[config.mk]
export PLATFORM = asap7
export DESIGN_NAME = run_det_sched
export DESIGN_NICKNAME = d
export VERILOG_FILES = /design/src/rtl/run_det_pkg.sv /design/src/rtl/run_det.sv /design/src/rtl/run_det_sched.sv
export SDC_FILE = /design/constraint.sdc
export NUM_CORES = 1
export LEC_CHECK = 0
export BUFFER_PORTS_ARGS = -buffer_cell BUFx2_ASAP7_75t_R
export CAP_MARGIN = 40
export CORE_UTILIZATION = 35
export CORNER = BC
export CTS_CLUSTER_DIAMETER = 25
export DETAILED_ROUTE_END_ITERATION = 10
export PLACE_DENSITY = 0.67
export SKIP_CTS_REPAIR_TIMING = 1
export SLEW_MARGIN = 20
export SYNTH_ARGS = -nofsm -noshare
export SYNTH_HDL_FRONTEND = slang
export SYNTH_HIERARCHICAL = 1
export SYNTH_MINIMUM_KEEP_SIZE = 0
export SYNTH_SLANG_ARGS = --single-unit
[constraint.sdc]
# times in ps, capacitances in fF
create_clock -name clk -period 220 [get_ports clk]
set_clock_uncertainty 10 [all_clocks]
set_input_delay 33 -clock clk [delete_from_list [all_inputs] [get_ports clk]]
set_output_delay 33 -clock clk [all_outputs]
set_load 0.5 [all_outputs]
[src/rtl/run_det_pkg.sv]
// Shared types and helpers for the run-of-ones detector scheduler.
package run_det_pkg;

    typedef enum logic [1:0] {StIdle, StShift, StDrain, StDone} state_t;

    localparam int unsigned MaxReq = 32;

    // Never returns less than 1 so that a derived width is always a legal vector.
    function automatic int unsigned clog2(input int unsigned value);
        int unsigned r;
        r = 0;
        for (int i = 0; i < 32; i++) begin
            if ((64'(1) << i) < 64'(value)) r = i + 1;
        end
        return (r == 0) ? 1 : r;
    endfunction

    function automatic logic [MaxReq-1:0] onehot(input int unsigned idx);
        return MaxReq'(1) << idx;
    endfunction

endpackage

[src/rtl/run_det.sv]
// Serial run-of-ones detector: y_out is high while the last RUN inputs were all ones.
module run_det
    import run_det_pkg::*;
#(
    parameter int unsigned RUN = 3
) (
    input  logic clk,
    input  logic rst,
    input  logic clr,
    input  logic x_in,
    output logic y_out
);

    localparam int unsigned CW = clog2(RUN + 1);

    logic [CW-1:0] r_cnt;

    // Saturates at RUN so a long run keeps flagging on every further one.
    always_ff @(posedge clk or posedge rst) begin
        if (rst) begin
            r_cnt <= '0;
        end else if (clr || !x_in) begin
            r_cnt <= '0;
        end else if (r_cnt != CW'(RUN)) begin
            r_cnt <= r_cnt + CW'(1);
        end
    end

    assign y_out = (r_cnt == CW'(RUN));

endmodule

[src/rtl/run_det_sched.sv]
// Round-robin scheduler feeding one requester's frame at a time through a shared
// run-of-ones detector and reporting the per-frame hit count.
module run_det_sched
    import run_det_pkg::*;
#(
    parameter int unsigned NREQ  = 4,
    parameter int unsigned WIDTH = 8,
    parameter int unsigned RUN   = 3
) (
    input  logic                          clk,
    input  logic                          rst,
    input  logic [NREQ-1:0]               req,
    input  logic [NREQ*WIDTH-1:0]         frame_data,
    output logic [NREQ-1:0]               gnt,
    output logic                          busy,
    output logic                          done,
    output logic [clog2(NREQ)-1:0]        done_id,
    output logic                          hit,
    output logic [clog2(WIDTH+1)-1:0]     hit_cnt
);

    localparam int unsigned IDW = clog2(NREQ);
    localparam int unsigned CW  = clog2(WIDTH + 1);

    // First set request at or after p, wrapping modulo NREQ.
    function automatic logic [IDW-1:0] rr_pick(input logic [NREQ-1:0] r,
                                               input logic [IDW-1:0]  p);
        logic [IDW-1:0] pick;
        logic [IDW-1:0] idx;
        pick = p;
        for (int i = int'(NREQ) - 1; i >= 0; i--) begin
            idx = IDW'((32'(p) + 32'(i)) % NREQ);
            if (r[idx]) pick = idx;
        end
        return pick;
    endfunction

    state_t          r_state;
    logic [NREQ-1:0] r_gnt;
    logic            r_busy;
    logic            r_done;
    logic            r_hit;
    logic [IDW-1:0]  r_done_id;
    logic [IDW-1:0]  r_sel;
    logic [IDW-1:0]  r_ptr;
    logic [CW-1:0]   r_hit_cnt;
    logic [CW-1:0]   r_cnt;
    logic [CW-1:0]   r_bitcnt;
    logic [WIDTH-1:0] r_shreg;

    logic            w_start;
    logic            w_x;
    logic            w_y;
    logic [IDW-1:0]  w_sel;
    logic [WIDTH-1:0] w_slice;

    assign w_sel   = rr_pick(req, r_ptr);
    assign w_start = (r_state == StIdle) && (req != '0);
    assign w_slice = frame_data[32'(w_sel) * WIDTH +: WIDTH];
    assign w_x     = (r_state == StShift) && r_shreg[0];

    run_det #(
        .RUN (RUN)
    ) u_run_det (
        .clk   (clk),
        .rst   (rst),
        .clr   (w_start),
        .x_in  (w_x),
        .y_out (w_y)
    );

    always_ff @(posedge clk or posedge rst) begin
        if (rst) begin
            r_state   <= StIdle;
            r_gnt     <= '0;
            r_busy    <= 1'b0;
            r_done    <= 1'b0;
            r_hit     <= 1'b0;
            r_done_id <= '0;
            r_hit_cnt <= '0;
            r_sel     <= '0;
            r_ptr     <= '0;
            r_cnt     <= '0;
            r_bitcnt  <= '0;
            r_shreg   <= '0;
        end else begin
            case (r_state)
                StIdle: begin
                    r_done    <= 1'b0;
                    r_hit     <= 1'b0;
                    r_done_id <= '0;
                    r_hit_cnt <= '0;
                    if (w_start) begin
                        r_gnt    <= NREQ'(onehot(32'(w_sel)));
                        r_busy   <= 1'b1;
                        r_sel    <= w_sel;
                        r_shreg  <= w_slice;
                        r_bitcnt <= '0;
                        r_cnt    <= '0;
                        r_state  <= StShift;
                    end
                end
                StShift: begin
                    r_shreg  <= r_shreg >> 1;
                    r_bitcnt <= r_bitcnt + CW'(1);
                    // The detector lags one bit; its output in the first cycle is stale.
                    if (w_y && (r_bitcnt != '0)) begin
                        r_cnt <= r_cnt + CW'(1);
                    end
                    if (r_bitcnt == CW'(WIDTH - 1)) begin
                        r_state <= StDrain;
                    end
                end
                StDrain: begin
                    if (w_y) begin
                        r_cnt <= r_cnt + CW'(1);
                    end
                    r_state <= StDone;
                end
                StDone: begin
                    r_done    <= 1'b1;
                    r_done_id <= r_sel;
                    r_hit_cnt <= r_cnt;
                    r_hit     <= (r_cnt != '0);
                    r_gnt     <= '0;
                    r_busy    <= 1'b0;
                    r_ptr     <= (r_sel == IDW'(NREQ - 1)) ? '0 : r_sel + IDW'(1);
                    r_state   <= StIdle;
                end
                default: begin
                    r_state <= StIdle;
                end
            endcase
        end
    end

    assign gnt     = r_gnt;
    assign busy    = r_busy;
    assign done    = r_done;
    assign done_id = r_done_id;
    assign hit     = r_hit;
    assign hit_cnt = r_hit_cnt;

endmodule

==> impl_results.md, run 1 <==
- Starting density of the core: between 30% and 40%
- Clock Path Buffers: 2
- Area share of the largest cell type after synthesis: between 30 and 40%
- Overall routing resource usage: ~6.1%
- Max-cap violation count: 0
- Syn-to-layout area delta: 23.3%
- Vias in the first global route: roughly 2500
- Final-report hold violation count: 0
- M3 WL post-DR: between 300 and 400 µm
- Final worst path period share: between 90% and 100%
- Ordered cell list for the critical path: BUFx6f > AO21x1 > AO221x2 > AND2x4 > AND3x1 > OR4x1 > AO32x1
- Number of buffers inserted by port buffering: 50
- Slowest cell on the critical path: DFFASRHQNx1_ASAP7_75t_R
- Final critical delay including setup and external delays: 216 ps
- Number of pins with negative max-slew slack in the final report: 0
- Slew at the pin with the worst max-slew slack: around 110 ps
- Kind of end point of the critical path: register
- Data required time of the worst path: approximately 250 ps
- Final setup slack of the worst path: about 4.2 ps
- Antenna Violating Nets Remaining: 0
- Router iterations before antenna repair: 4
- Crit Path Max Fanout: 8
- Floorplan row count: 37
- Post-Route Hold Slack: 2.26 ps
- Vias per inst: 6.16
- Sequential fraction of the synthesis area: just under 40%
- Crit-path leading delay family: compound AO/OA/AOI/OAI gates
- Synthesis-stage register bit count: 37
- Number of DRC violations after detailed-routing iteration 0: 104
- Kind of launch point of the worst setup path: register
- Cell internal power dissipation: between 0.0009 and 0.001 W
- Share of total power in combinational logic: a little over three fifths
- Final antenna diode count: 0
- GRT Residual Overflow: 0
- Wire per inst: ~1.6 µm
- Root Buffer: BUFx2_ASAP7_75t_R
- Final routed wirelength across all metal layers: around 710 µm
- Critical setup path kind: reg -> reg
- M4 wire length: 75 µm
- Routability Congestion: approximately 0.52
- Power dissipated by switching net loads: ~0.00065 W
- Internal reg-to-reg setup slack: around 4.2 ps
- Count of distinct cell types in the synthesized netlist: 35
- Peak ir drop on the vdd network: 7.25 mV
- Net count of the finished layout: between 400 and 500
- Vert. Die Dim: roughly 12 µm
- M2 wire length: 274 µm
- Result of the run: finished, final reports clean
- Syn. warnings: 33
- Power density relative to cell area: around 36000 nW/µm²
- Worst setup timing slack at the placement stage: -1.05 ps
- CTS tree: built
- Max-slew headroom at the worst pin: 65.4%
- Switching Fraction: between 40 and 50%
- Average size of a mapped cell: roughly 0.13 µm²
- Clock insertion delay at the later pin of the skew report: between 30 and 40 ps
- Max Clock Freq: about 4.6 GHz
- Number of top-level design ports: just over 50
- Area of the core: 100 µm²
- CTS Sinks: 37
- Wire length of the first global-routing pass: roughly 1200 µm
- Leakage Power: approximately 22 nW
- Floorplan die area: 146 µm²
- Horizontal die dimension: 12.1 µm
- Total number of vias: 2729
- Share of final-layout standard cells stronger than drive strength 1: 39.0%
- Largest net degree at the start of global routing: 20
- Data arrival time of the worst path: around 240 ps
- Seq pwr share: roughly 29%
- Number of failing setup endpoints in the final timing report: 0
- Post-detail-place hpwl: between 500 and 600 µm
- Cells after Synth: around 270
- H-tree depth reported by CTS: 2
- Number of CTS-inserted buffers: 5
- Fraction of power consumed by the clock network: under 10%
- Worst stage delay on the critical path: between 40 and 50 ps
- Dominant cells by area after synthesis: DFFASRHQNx1_ASAP7_75t_R, OA21x2_ASAP7_75t_R, AO21x1_ASAP7_75t_R
- Remaining design rule violation count: 0
- Post-synthesis cell type with the largest combined area: DFFASRHQNx1_ASAP7_75t_R
- Netlist area before placement: ~36 µm²
- RSZ-0062 raised after global routing: false
- Clk slew on worst S/H paths: between 20 and 30 ps
- CP Buf/Inv Count: 1
- Class of the tightest hold or removal check: in -> async
[worst paths after layout]
path / start / end / cells past startpoint
hold / removal: rst / u_run_det/r_cnt[0] / 4
hold reg to reg: r_shreg[7] / r_shreg[7] / 2
setup reg to reg: r_ptr[0] / r_shreg[6] / 7
min in group clk: frame_data[19] / r_shreg[3] / 3
setup / recovery: r_ptr[0] / r_shreg[6] / 7
max in group asynchronous: rst / hit_cnt[0] / 4
[Yosys cell counts]
cell type,n
NOR3x1_ASAP7_75t_R,1
INVx1_ASAP7_75t_R,36
NOR2x1_ASAP7_75t_R,12
NAND2x2_ASAP7_75t_R,2
DFFASRHQNx1_ASAP7_75t_R,37
BUFx6f_ASAP7_75t_R,7
AND2x2_ASAP7_75t_R,17
OR3x1_ASAP7_75t_R,12
AOI221x1_ASAP7_75t_R,1
OR4x1_ASAP7_75t_R,6
AO32x1_ASAP7_75t_R,5
OAI21x1_ASAP7_75t_R,14
OR3x4_ASAP7_75t_R,1
BUFx2_ASAP7_75t_R,7
BUFx3_ASAP7_75t_R,2
TIEHIx1_ASAP7_75t_R,2
XOR2x2_ASAP7_75t_R,1
OR2x2_ASAP7_75t_R,3
MAJx2_ASAP7_75t_R,1
INVx2_ASAP7_75t_R,4
AOI21x1_ASAP7_75t_R,2
INVx4_ASAP7_75t_R,1
XNOR2x2_ASAP7_75t_R,1
OA211x2_ASAP7_75t_R,7
AND3x1_ASAP7_75t_R,15
AND2x4_ASAP7_75t_R,1
OR5x1_ASAP7_75t_R,1
AND4x1_ASAP7_75t_R,2
OA33x2_ASAP7_75t_R,1
AO221x1_ASAP7_75t_R,5
AO22x1_ASAP7_75t_R,2
AO21x1_ASAP7_75t_R,21
AO221x2_ASAP7_75t_R,1
NAND2x1_ASAP7_75t_R,17
OA21x2_ASAP7_75t_R,25
[metrics by stage]
step                      power, W  util, %  TNS, ps  cell area, µm²  instances
after CTS                  0.00157     43.4    -20.8            43.6        440
after detailed placement   0.00145     42.9    -2.71            43.0        433
after floorplan            0.00131        -        0            37.2        308
after global routing       0.00164     43.8        0            43.9        443
after global placement     0.00144     42.9        0            43.0        433
final                      0.00158     43.8        0            43.9        443
[flip-flops by register name (all words and copies together), names as in the netlist, 4 cells and up]
| signal | count |
|---|---|
| r_shreg | 8 |
| gnt | 4 |
| hit_cnt | 4 |
| r_bitcnt | 4 |
| r_cnt | 4 |
[cells by family after synthesis]
logic type	Yosys count	share of synthesized area [%]
AO/OA/AOI/OAI	84	25.7
XOR/XNOR	2	0.900
adder cells (fa/ha/maj)	1	0.368
buffers and inverters	57	10.1
flip-flops	37	39.4
other	2	0.245
AND/OR/NAND/NOR	90	23.3
[power groups by stage]
stage | registers (W) | clock network [W] | logic, W
floorplan | 0.000464 | 0 | 0.000850
global placement | 0.000474 | 0 | 0.000966
detailed placement | 0.000475 | 0 | 0.000975
CTS | 0.000468 | 0.000129 | 0.000976
global route | 0.000468 | 0.000135 | 0.00104
finish | 0.000462 | 0.000127 | 0.000992
[cell type report]
type	instances	area [µm²]
Tie cell	37	1.62
Fill cell	544	56.4
Timing Repair Buffer	70	5.72
Tap cell	74	2.16
Clock buffer	6	0.437
Sequential cell	37	14.0
Clock inverter	1	0.102
Multi-Input combinational cell	177	18.0
Inverter	41	1.90
[layout by cell type (no fill, tap or decap), types with 2 or more instances in the layout]
| master | Yosys | routed |
|---|---|---|
| NAND2x1_ASAP7_75t_R | 17 | 16 |
| AO32x1_ASAP7_75t_R | 5 | 5 |
| BUFx6f_ASAP7_75t_R | 7 | 6 |
| AO21x1_ASAP7_75t_R | 21 | 21 |
| BUFx2_ASAP7_75t_R | 7 | 58 |
| NAND2x2_ASAP7_75t_R | 2 | 3 |
| OAI21x1_ASAP7_75t_R | 14 | 14 |
| AND4x1_ASAP7_75t_R | 2 | 2 |
| OA211x2_ASAP7_75t_R | 7 | 7 |
| TIEHIx1_ASAP7_75t_R | 2 | 37 |
| INVx2_ASAP7_75t_R | 4 | 4 |
| OR2x2_ASAP7_75t_R | 3 | 3 |
| AO221x1_ASAP7_75t_R | 5 | 5 |
| NOR2x1_ASAP7_75t_R | 12 | 12 |
| AOI21x1_ASAP7_75t_R | 2 | 2 |
| OR4x1_ASAP7_75t_R | 6 | 6 |
| OA21x2_ASAP7_75t_R | 25 | 25 |
| AO22x1_ASAP7_75t_R | 2 | 2 |
| AND3x1_ASAP7_75t_R | 15 | 15 |
| AND2x2_ASAP7_75t_R | 17 | 17 |
| BUFx3_ASAP7_75t_R | 2 | 12 |
| DFFASRHQNx1_ASAP7_75t_R | 37 | 37 |
| OR3x1_ASAP7_75t_R | 12 | 12 |
| INVx1_ASAP7_75t_R | 36 | 36 |
[tightest hold or removal path, stage by stage]
cell	delay, ps
BUFx2_ASAP7_75t_R	11
BUFx2_ASAP7_75t_R	13
BUFx2_ASAP7_75t_R	12
INVx1_ASAP7_75t_R	7
[routing by layer]
layer  share of wire, %  vias to the layer above  GRT usage, %
M2                   39                     1485          14.0
M5                  1.7                        0          1.26
M6                    0                        0             0
M1                    -                     1082             -
M4                   11                       20          2.73
M3                   49                      142          11.7
M7                    0                        -             0
Note: power is estimated with default switching activity, not from simulation.
==> run 2, diff against run 1 <==
--- a/config.mk
+++ b/config.mk
@@ -7,13 +7,15 @@
 export LEC_CHECK = 0
 export BUFFER_PORTS_ARGS = -buffer_cell BUFx2_ASAP7_75t_R
 export CAP_MARGIN = 40
+export CELL_PAD_IN_SITES_DETAIL_PLACEMENT = 1
+export CELL_PAD_IN_SITES_GLOBAL_PLACEMENT = 1
+export CORE_ASPECT_RATIO = 1.4
 export CORE_UTILIZATION = 35
 export CORNER = BC
 export CTS_CLUSTER_DIAMETER = 25
 export DETAILED_ROUTE_END_ITERATION = 10
-export PLACE_DENSITY = 0.67
+export PLACE_DENSITY = 0.79
 export SKIP_CTS_REPAIR_TIMING = 1
-export SLEW_MARGIN = 20
 export SYNTH_ARGS = -nofsm -noshare
 export SYNTH_HDL_FRONTEND = slang
 export SYNTH_HIERARCHICAL = 1
==> impl_results.md, run 2 (synthesis results as in run 1) <==
- Area after detailed placement: 43.2 µm² (was 43.0 µm²)
- Antenna Violating Nets Remaining: 0 (unchanged)
- Seq. cell area: 14.0 µm² (unchanged)
- Wire per inst: 1.67 µm (was 1.60 µm)
- Router iterations before antenna repair: 4 (unchanged)
- Number of pins with negative max-slew slack in the final report: 0 (unchanged)
- Result of the run: finished, final reports clean (unchanged)
- CTS tree: built (unchanged)
- Register with the most flip-flops: r_shreg (unchanged)
- Power dissipated by switching net loads: 0.000657 W (was 0.000650 W)
- Routability Congestion: 0.536 (was 0.518)
- Total power: 0.00164 W (was 0.00158 W)
- Peak ir drop on the vdd network: 8.09 mV (was 7.25 mV)
- Final routed wirelength across all metal layers: 765 µm (was 708 µm)
- Vias in the first global route: 2653 (was 2490)
- Number of top-level design ports: 51 (unchanged)
- Area of the core: 98.4 µm² (was 100 µm²)
- Final antenna diode count: 0 (unchanged)
- Max FFs per register: 8 (unchanged)
- Final-report hold violation count: 0 (unchanged)
- Vias per inst: 5.94 (was 6.16)
- Floorplan row count: 43 (was 37)
- M4 wire length: 46 µm (was 75 µm)
- Max-cap violation count: 0 (unchanged)
- Critical Path Start: r_ptr[0] (unchanged)
- GRT Residual Overflow: 0 (unchanged)
- Number of buffers inserted by port buffering: 50 (unchanged)
- Number of inserted filler cells in the final layout: 689 (was 544)
- Floorplan die area: 147 µm² (was 146 µm²)
- Final worst path period share: 97.9% (was 98.1%)
- Net count of the finished layout: 409 (was 407)
- Number of failing setup endpoints in the final timing report: 0 (unchanged)
- Clk slew on worst S/H paths: 17 ps (was 27 ps)
- Post-detail-place hpwl: 615 µm (was 564 µm)
- Vert. Die Dim: 13.9 µm (was 12.1 µm)
- Wire length of the first global-routing pass: 1250 µm (was 1170 µm)
- Switching Fraction: 40.1% (was 41.1%)
- Depth of the most critical reg-to-reg path: 7 (unchanged)
- Root Buffer: BUFx4_ASAP7_75t_R (was BUFx2_ASAP7_75t_R)
- Final design utilization: 45.4% (was 43.8%)
- Origin of the critical flop-to-flop path: r_ptr[0] (unchanged)
- Seq pwr share: 28.5% (was 29.2%)
- Most frequent cells in the layout: BUFx2_ASAP7_75t_R, DFFASRHQNx1_ASAP7_75t_R, TIEHIx1_ASAP7_75t_R (unchanged)
- Clock Path Buffers: 2 (unchanged)
- Fraction of power consumed by the clock network: 10.2% (was 8.0%)
- Number of CTS-inserted buffers: 5 (unchanged)
- Number of DRC violations after detailed-routing iteration 0: 100 (was 104)
- Starting density of the core: 36.2% (was 35.5%)
- Data required time of the worst path: 248 ps (was 246 ps)
- Max-slew headroom at the worst pin: 74.2% (was 65.4%)
- Largest net degree at the start of global routing: 24 (was 20)
- Post-route cell area: 44.7 µm² (was 43.9 µm²)
- M3 WL post-DR: 419 µm (was 346 µm)
- Critical register-to-register path endpoint: r_shreg[6] (unchanged)
- Most frequent standard cell in the layout excluding fill and tap cells: BUFx2_ASAP7_75t_R (unchanged)
- Crit Path Max Fanout: 7 (was 8)
- Share of final-layout standard cells stronger than drive strength 1: 39.0% (about the same)
- Overall routing resource usage: 6.56% (was 6.05%)
- Remaining design rule violation count: 0 (unchanged)
- Leakage Power: 22.3 nW (was 22.1 nW)
- Kind of launch point of the worst setup path: register (unchanged)
- Data arrival time of the worst path: 243 ps (was 242 ps)
- Share of total power in combinational logic: 61.3% (was 62.8%)
- Final critical delay including setup and external delays: 215 ps (was 216 ps)
- Critical setup path kind: reg -> reg (unchanged)
- Power density relative to cell area: 36700 nW/µm² (was 36000 nW/µm²)
- Total number of vias: 2722 (was 2729)
- Syn-to-layout area delta: 25.4% (was 23.3%)
- Internal reg-to-reg setup slack: 5 ps (was 4 ps)
- CTS Sinks: 37 (unchanged)
- Post-Route Hold Slack: 2.86 ps (was 2.26 ps)
- Max Clock Freq: 4.64 GHz (was 4.63 GHz)
- Horizontal die dimension: 10.5 µm (was 12.1 µm)
- M2 wire length: 269 µm (was 274 µm)
- Timing endpoint of the critical path: r_shreg[6] (unchanged)
- Cell internal power dissipation: 0.000980 W (was 0.000931 W)
- Kind of end point of the critical path: register (unchanged)
- Slew at the pin with the worst max-slew slack: 82.5 ps (was 111 ps)
- Class of the tightest hold or removal check: in -> async (unchanged)
- H-tree depth reported by CTS: 2 (unchanged)
- Clock insertion delay at the later pin of the skew report: 41 ps (was 39 ps)
- Area of combinational cells with multiple inputs: 18.2 µm² (was 18.0 µm²)
[run 2: changes by cell type in the layout (fill, tap and decap cells not counted), moves of 2 or more]
| cell | previous run | this run |
|---|---|---|
| BUFx3_ASAP7_75t_R | 12 | 14 |
| BUFx2_ASAP7_75t_R | 58 | 53 |
| BUFx6f_ASAP7_75t_R | 6 | 4 |
| BUFx4_ASAP7_75t_R | 0 | 5 |
[run 2: worst min-delay path by stage]
| stage | start | end | cells past startpoint |
|---|---|---|---|
| 6_report | rst | u_run_det/r_cnt[1] | 4 |
| 5_1_grt | rst | u_run_det/r_cnt[1] | 4 |
| 4_1_cts | rst | u_run_det/r_cnt[1] | 2 |
| 3_5_place_dp | rst | u_run_det/r_cnt[0] | 2 |
| 3_3_place_gp | rst | u_run_det/r_cnt[0] | 2 |
| 2_1_floorplan | rst | u_run_det/r_cnt[0] | 1 |
[run 2: critical path, stage by stage (launching register included)]
cell and delay (ps):
DFFASRHQNx1_ASAP7_75t_R 49, BUFx3_ASAP7_75t_R 19, NAND2x1_ASAP7_75t_R 8, OA211x2_ASAP7_75t_R 33, OA21x2_ASAP7_75t_R 28, AND3x1_ASAP7_75t_R 16
OR4x1_ASAP7_75t_R 25, AO32x1_ASAP7_75t_R 22
[run 2: area by class of cell]
cell class,count,area share [%]
clock buffer,7,1.70
sequential,37,31.4
timing repair buffer,70,12.5
tap,86,5.61
inverter,41,4.24
multi-input combinational,179,40.7
tie,37,3.62
clock inverter,1,0.163
[run 2: power groups by stage]
stage | sequential (W) | combinational, W | clock [W]
2_1_floorplan | 0.000464 | 0.000850 | 0
3_3_place_gp | 0.000476 | 0.000966 | 0
6_report | 0.000466 | 0.00100 | 0.000168
5_1_grt | 0.000474 | 0.00106 | 0.000177
4_1_cts | 0.000471 | 0.000983 | 0.000170
3_5_place_dp | 0.000476 | 0.000982 | 0
[run 2: metal layers]
metal / vias to the layer above / global-route usage (%) / share of wire (%)
M5: 0 / 2.69 / 3.9
M1: 1091 / - / -
M6: 0 / 0 / 0
M4: 26 / 1.58 / 6.0
M7: - / 0 / 0
M2: 1508 / 12.8 / 35
M3: 97 / 14.6 / 55
[run 2: per-stage QoR]
stage	setup slack (ps)	setup TNS [ps]	cells
detailed placement	1.37	0	444
CTS	-2.63	-13.7	452
global route	-0.168	-0.168	458
global placement	3.12	0	444
floorplan	3.21	0	308
finish	4.65	0	458
==> run 3, diff against run 2 <==
--- a/config.mk
+++ b/config.mk
@@ -10,11 +10,11 @@
 export CELL_PAD_IN_SITES_DETAIL_PLACEMENT = 1
 export CELL_PAD_IN_SITES_GLOBAL_PLACEMENT = 1
 export CORE_ASPECT_RATIO = 1.4
-export CORE_UTILIZATION = 35
+export CORE_UTILIZATION = 40
 export CORNER = BC
 export CTS_CLUSTER_DIAMETER = 25
 export DETAILED_ROUTE_END_ITERATION = 10
-export PLACE_DENSITY = 0.79
+export PLACE_DENSITY = 0.87
 export SKIP_CTS_REPAIR_TIMING = 1
 export SYNTH_ARGS = -nofsm -noshare
 export SYNTH_HDL_FRONTEND = slang
==> impl_results.md, run 3 (synthesis results as in run 1) <==
- Largest net degree at the start of global routing: 24 (unchanged)
- Seq pwr share: 28.2% (was 28.5%)
- Wire per inst: 1.81 µm (was 1.67 µm)
- Ordered cell list for the critical path: AO21x1 > AO221x2 > AND2x4 > AND3x1 > OR4x1 > AO32x1 (was BUFx3 > NAND2x1 > OA211x2 > OA21x2 > AND3x1 > OR4x1 > AO32x1)
- Antenna Violating Nets Remaining: 0 (unchanged)
- Wire length of the first global-routing pass: 1310 µm (was 1250 µm)
- Floorplan row count: 41 (was 43)
- Leakage Power: 22.8 nW (was 22.3 nW)
- Origin of the critical flop-to-flop path: r_ptr[0] (unchanged)
- Cell internal power dissipation: 0.000994 W (was 0.000980 W)
- Clk slew on worst S/H paths: 18 ps (was 17 ps)
- Power density relative to cell area: 37100 nW/µm² (was 36700 nW/µm²)
- Final routed wirelength across all metal layers: 827 µm (was 765 µm)
- Register with the most flip-flops: r_shreg (unchanged)
- Critical register-to-register path endpoint: r_shreg[6] (unchanged)
- Number of failing setup endpoints in the final timing report: 0 (unchanged)
- Post-detail-place hpwl: 643 µm (was 615 µm)
- Number of CTS-inserted buffers: 5 (unchanged)
- Most frequent cells in the layout: BUFx2_ASAP7_75t_R, DFFASRHQNx1_ASAP7_75t_R, TIEHIx1_ASAP7_75t_R (unchanged)
- M3 WL post-DR: 473 µm (was 419 µm)
- Vert. Die Dim: 13.2 µm (was 13.9 µm)
- Remaining design rule violation count: 0 (unchanged)
- Root Buffer: BUFx4_ASAP7_75t_R (unchanged)
- Crit Path Max Fanout: 8 (was 7)
- Total number of vias: 2803 (was 2722)
- Final setup slack of the worst path: 3.40 ps (was 4.65 ps)
- Area after detailed placement: 43.2 µm² (about the same)
- Worst setup timing slack at the placement stage: 2.87 ps (was 1.37 ps)
- Critical Path Start: r_ptr[0] (unchanged)
- Cell count along the critical path: 6 (was 7)
- Timing endpoint of the critical path: r_shreg[6] (unchanged)
- Most frequent standard cell in the layout excluding fill and tap cells: BUFx2_ASAP7_75t_R (unchanged)
- H-tree depth reported by CTS: 2 (unchanged)
- Final critical delay including setup and external delays: 217 ps (was 215 ps)
- Crit-path leading delay family: compound AO/OA/AOI/OAI gates (unchanged)
- Data required time of the worst path: 248 ps (about the same)
- Vias per inst: 6.12 (was 5.94)
- Routability Congestion: 0.542 (was 0.536)
- Depth of the most critical reg-to-reg path: 6 (was 7)
- Clock insertion delay at the later pin of the skew report: 42 ps (was 41 ps)
- Fraction of power consumed by the clock network: 10.9% (was 10.2%)
- Data arrival time of the worst path: 244 ps (was 243 ps)
- Peak ir drop on the vdd network: 8.74 mV (was 8.09 mV)
- M2 wire length: 273 µm (was 269 µm)
- Power dissipated by switching net loads: 0.000677 W (was 0.000657 W)
- Number of buffers inserted by port buffering: 50 (unchanged)
- Class of the tightest hold or removal check: in -> async (unchanged)
- Final worst path period share: 98.5% (was 97.9%)
- Internal reg-to-reg setup slack: 3 ps (was 5 ps)
- Max-cap violation count: 0 (unchanged)
- Number of top-level design ports: 51 (unchanged)
- Net count of the finished layout: 413 (was 409)
- Number of inserted filler cells in the final layout: 652 (was 689)
- Final antenna diode count: 0 (unchanged)
- Starting density of the core: 40.6% (was 36.2%)
- Switching Fraction: 40.5% (was 40.1%)
- Kind of end point of the critical path: register (unchanged)
- Overall routing resource usage: 7.68% (was 6.56%)
- Share of total power in combinational logic: 61.0% (was 61.3%)
- Slowest cell on the critical path: DFFASRHQNx1_ASAP7_75t_R (unchanged)
- Clock Path Buffers: 2 (unchanged)
- Max-slew headroom at the worst pin: 73.3% (was 74.2%)
- Number of DRC violations after detailed-routing iteration 0: 77 (was 100)
- Area of the core: 87.9 µm² (was 98.4 µm²)
- M4 wire length: 51 µm (was 46 µm)
- Max FFs per register: 8 (unchanged)
- Syn-to-layout area delta: 26.3% (was 25.4%)
- CTS tree: built (unchanged)
- Slew at the pin with the worst max-slew slack: 85.4 ps (was 82.5 ps)
- Floorplan die area: 131 µm² (was 147 µm²)
- CTS Sinks: 37 (unchanged)
- Critical setup path kind: reg -> reg (unchanged)
- Post-route cell area: 45.0 µm² (was 44.7 µm²)
- Number of pins with negative max-slew slack in the final report: 0 (unchanged)
- Kind of launch point of the worst setup path: register (unchanged)
- GRT Residual Overflow: 0 (unchanged)
- Max Clock Freq: 4.62 GHz (was 4.64 GHz)
- CP Buf/Inv Count: 0 (was 1)
- Final-report hold violation count: 0 (unchanged)
- Share of final-layout standard cells stronger than drive strength 1: 40.2% (was 39.0%)
- Horizontal die dimension: 9.98 µm (was 10.5 µm)
- Result of the run: finished, final reports clean (unchanged)
- Router iterations before antenna repair: 3 (was 4)
- Worst stage delay on the critical path: 57 ps (was 49 ps)
- Vias in the first global route: 2788 (was 2653)
-- run 3: through the flow --
step | setup TNS (ps) | util (%) | hold WS, ps | power (W) | std cells
final | 0 | 51.2 | 2.04 | 0.00167 | 458
after global routing | -2.61 | 51.2 | 0.621 | 0.00174 | 458
after CTS | -0.237 | 50.1 | -23.2 | 0.00164 | 449
after detailed placement | 0 | 49.1 | 25.0 | 0.00146 | 441
after global placement | 0 | 49.1 | 25.2 | 0.00144 | 441
after floorplan | 0 | - | 9.89 | 0.00131 | 308
-- run 3: tightest hold or removal path: stages --
cell and delay (ps):
BUFx2_ASAP7_75t_R 10, BUFx2_ASAP7_75t_R 13, BUFx2_ASAP7_75t_R 13, INVx1_ASAP7_75t_R 7
-- run 3: layer usage --
metal	vias up	track usage [%]	part of all wire [%]
M1	1099	-	-
M2	1550	14.6	33
M3	129	17.8	57
M4	25	1.91	6.2
M5	0	2.65	3.5
M6	0	0	0
M7	-	0	0
-- run 3: area by class of cell --
type	count	area (µm²)	share of cell area (%)
multi-input combinational	179	18.2	40.4
timing repair buffer	74	5.99	13.3
tap	82	2.39	5.31
clock inverter	2	0.146	0.324
inverter	41	1.90	4.21
sequential	37	14.0	31.2
clock buffer	6	0.744	1.65
tie	37	1.62	3.59
-- run 3: power by group through the flow --
| stage | Clock, W | Sequential, W | Combinational (W) |
|---|---|---|---|
| CTS | 0.000184 | 0.000479 | 0.000977 |
| detailed placement | 0 | 0.000485 | 0.000974 |
| finish | 0.000182 | 0.000471 | 0.00102 |
| global placement | 0 | 0.000482 | 0.000959 |
| global route | 0.000192 | 0.000478 | 0.00107 |
| floorplan | 0 | 0.000464 | 0.000850 |
-- run 3: worst min-delay path by stage --
| stage | cells past startpoint | end | slack (ps) |
|---|---|---|---|
| global route | 4 | u_run_det/r_cnt[0] | 0.6 |
| floorplan | 1 | u_run_det/r_cnt[0] | 10 |
| global placement | 2 | u_run_det/r_cnt[0] | 25 |
| detailed placement | 2 | u_run_det/r_cnt[0] | 25 |
| CTS | 2 | u_run_det/r_cnt[1] | -23 |
| finish | 4 | u_run_det/r_cnt[0] | 2 |
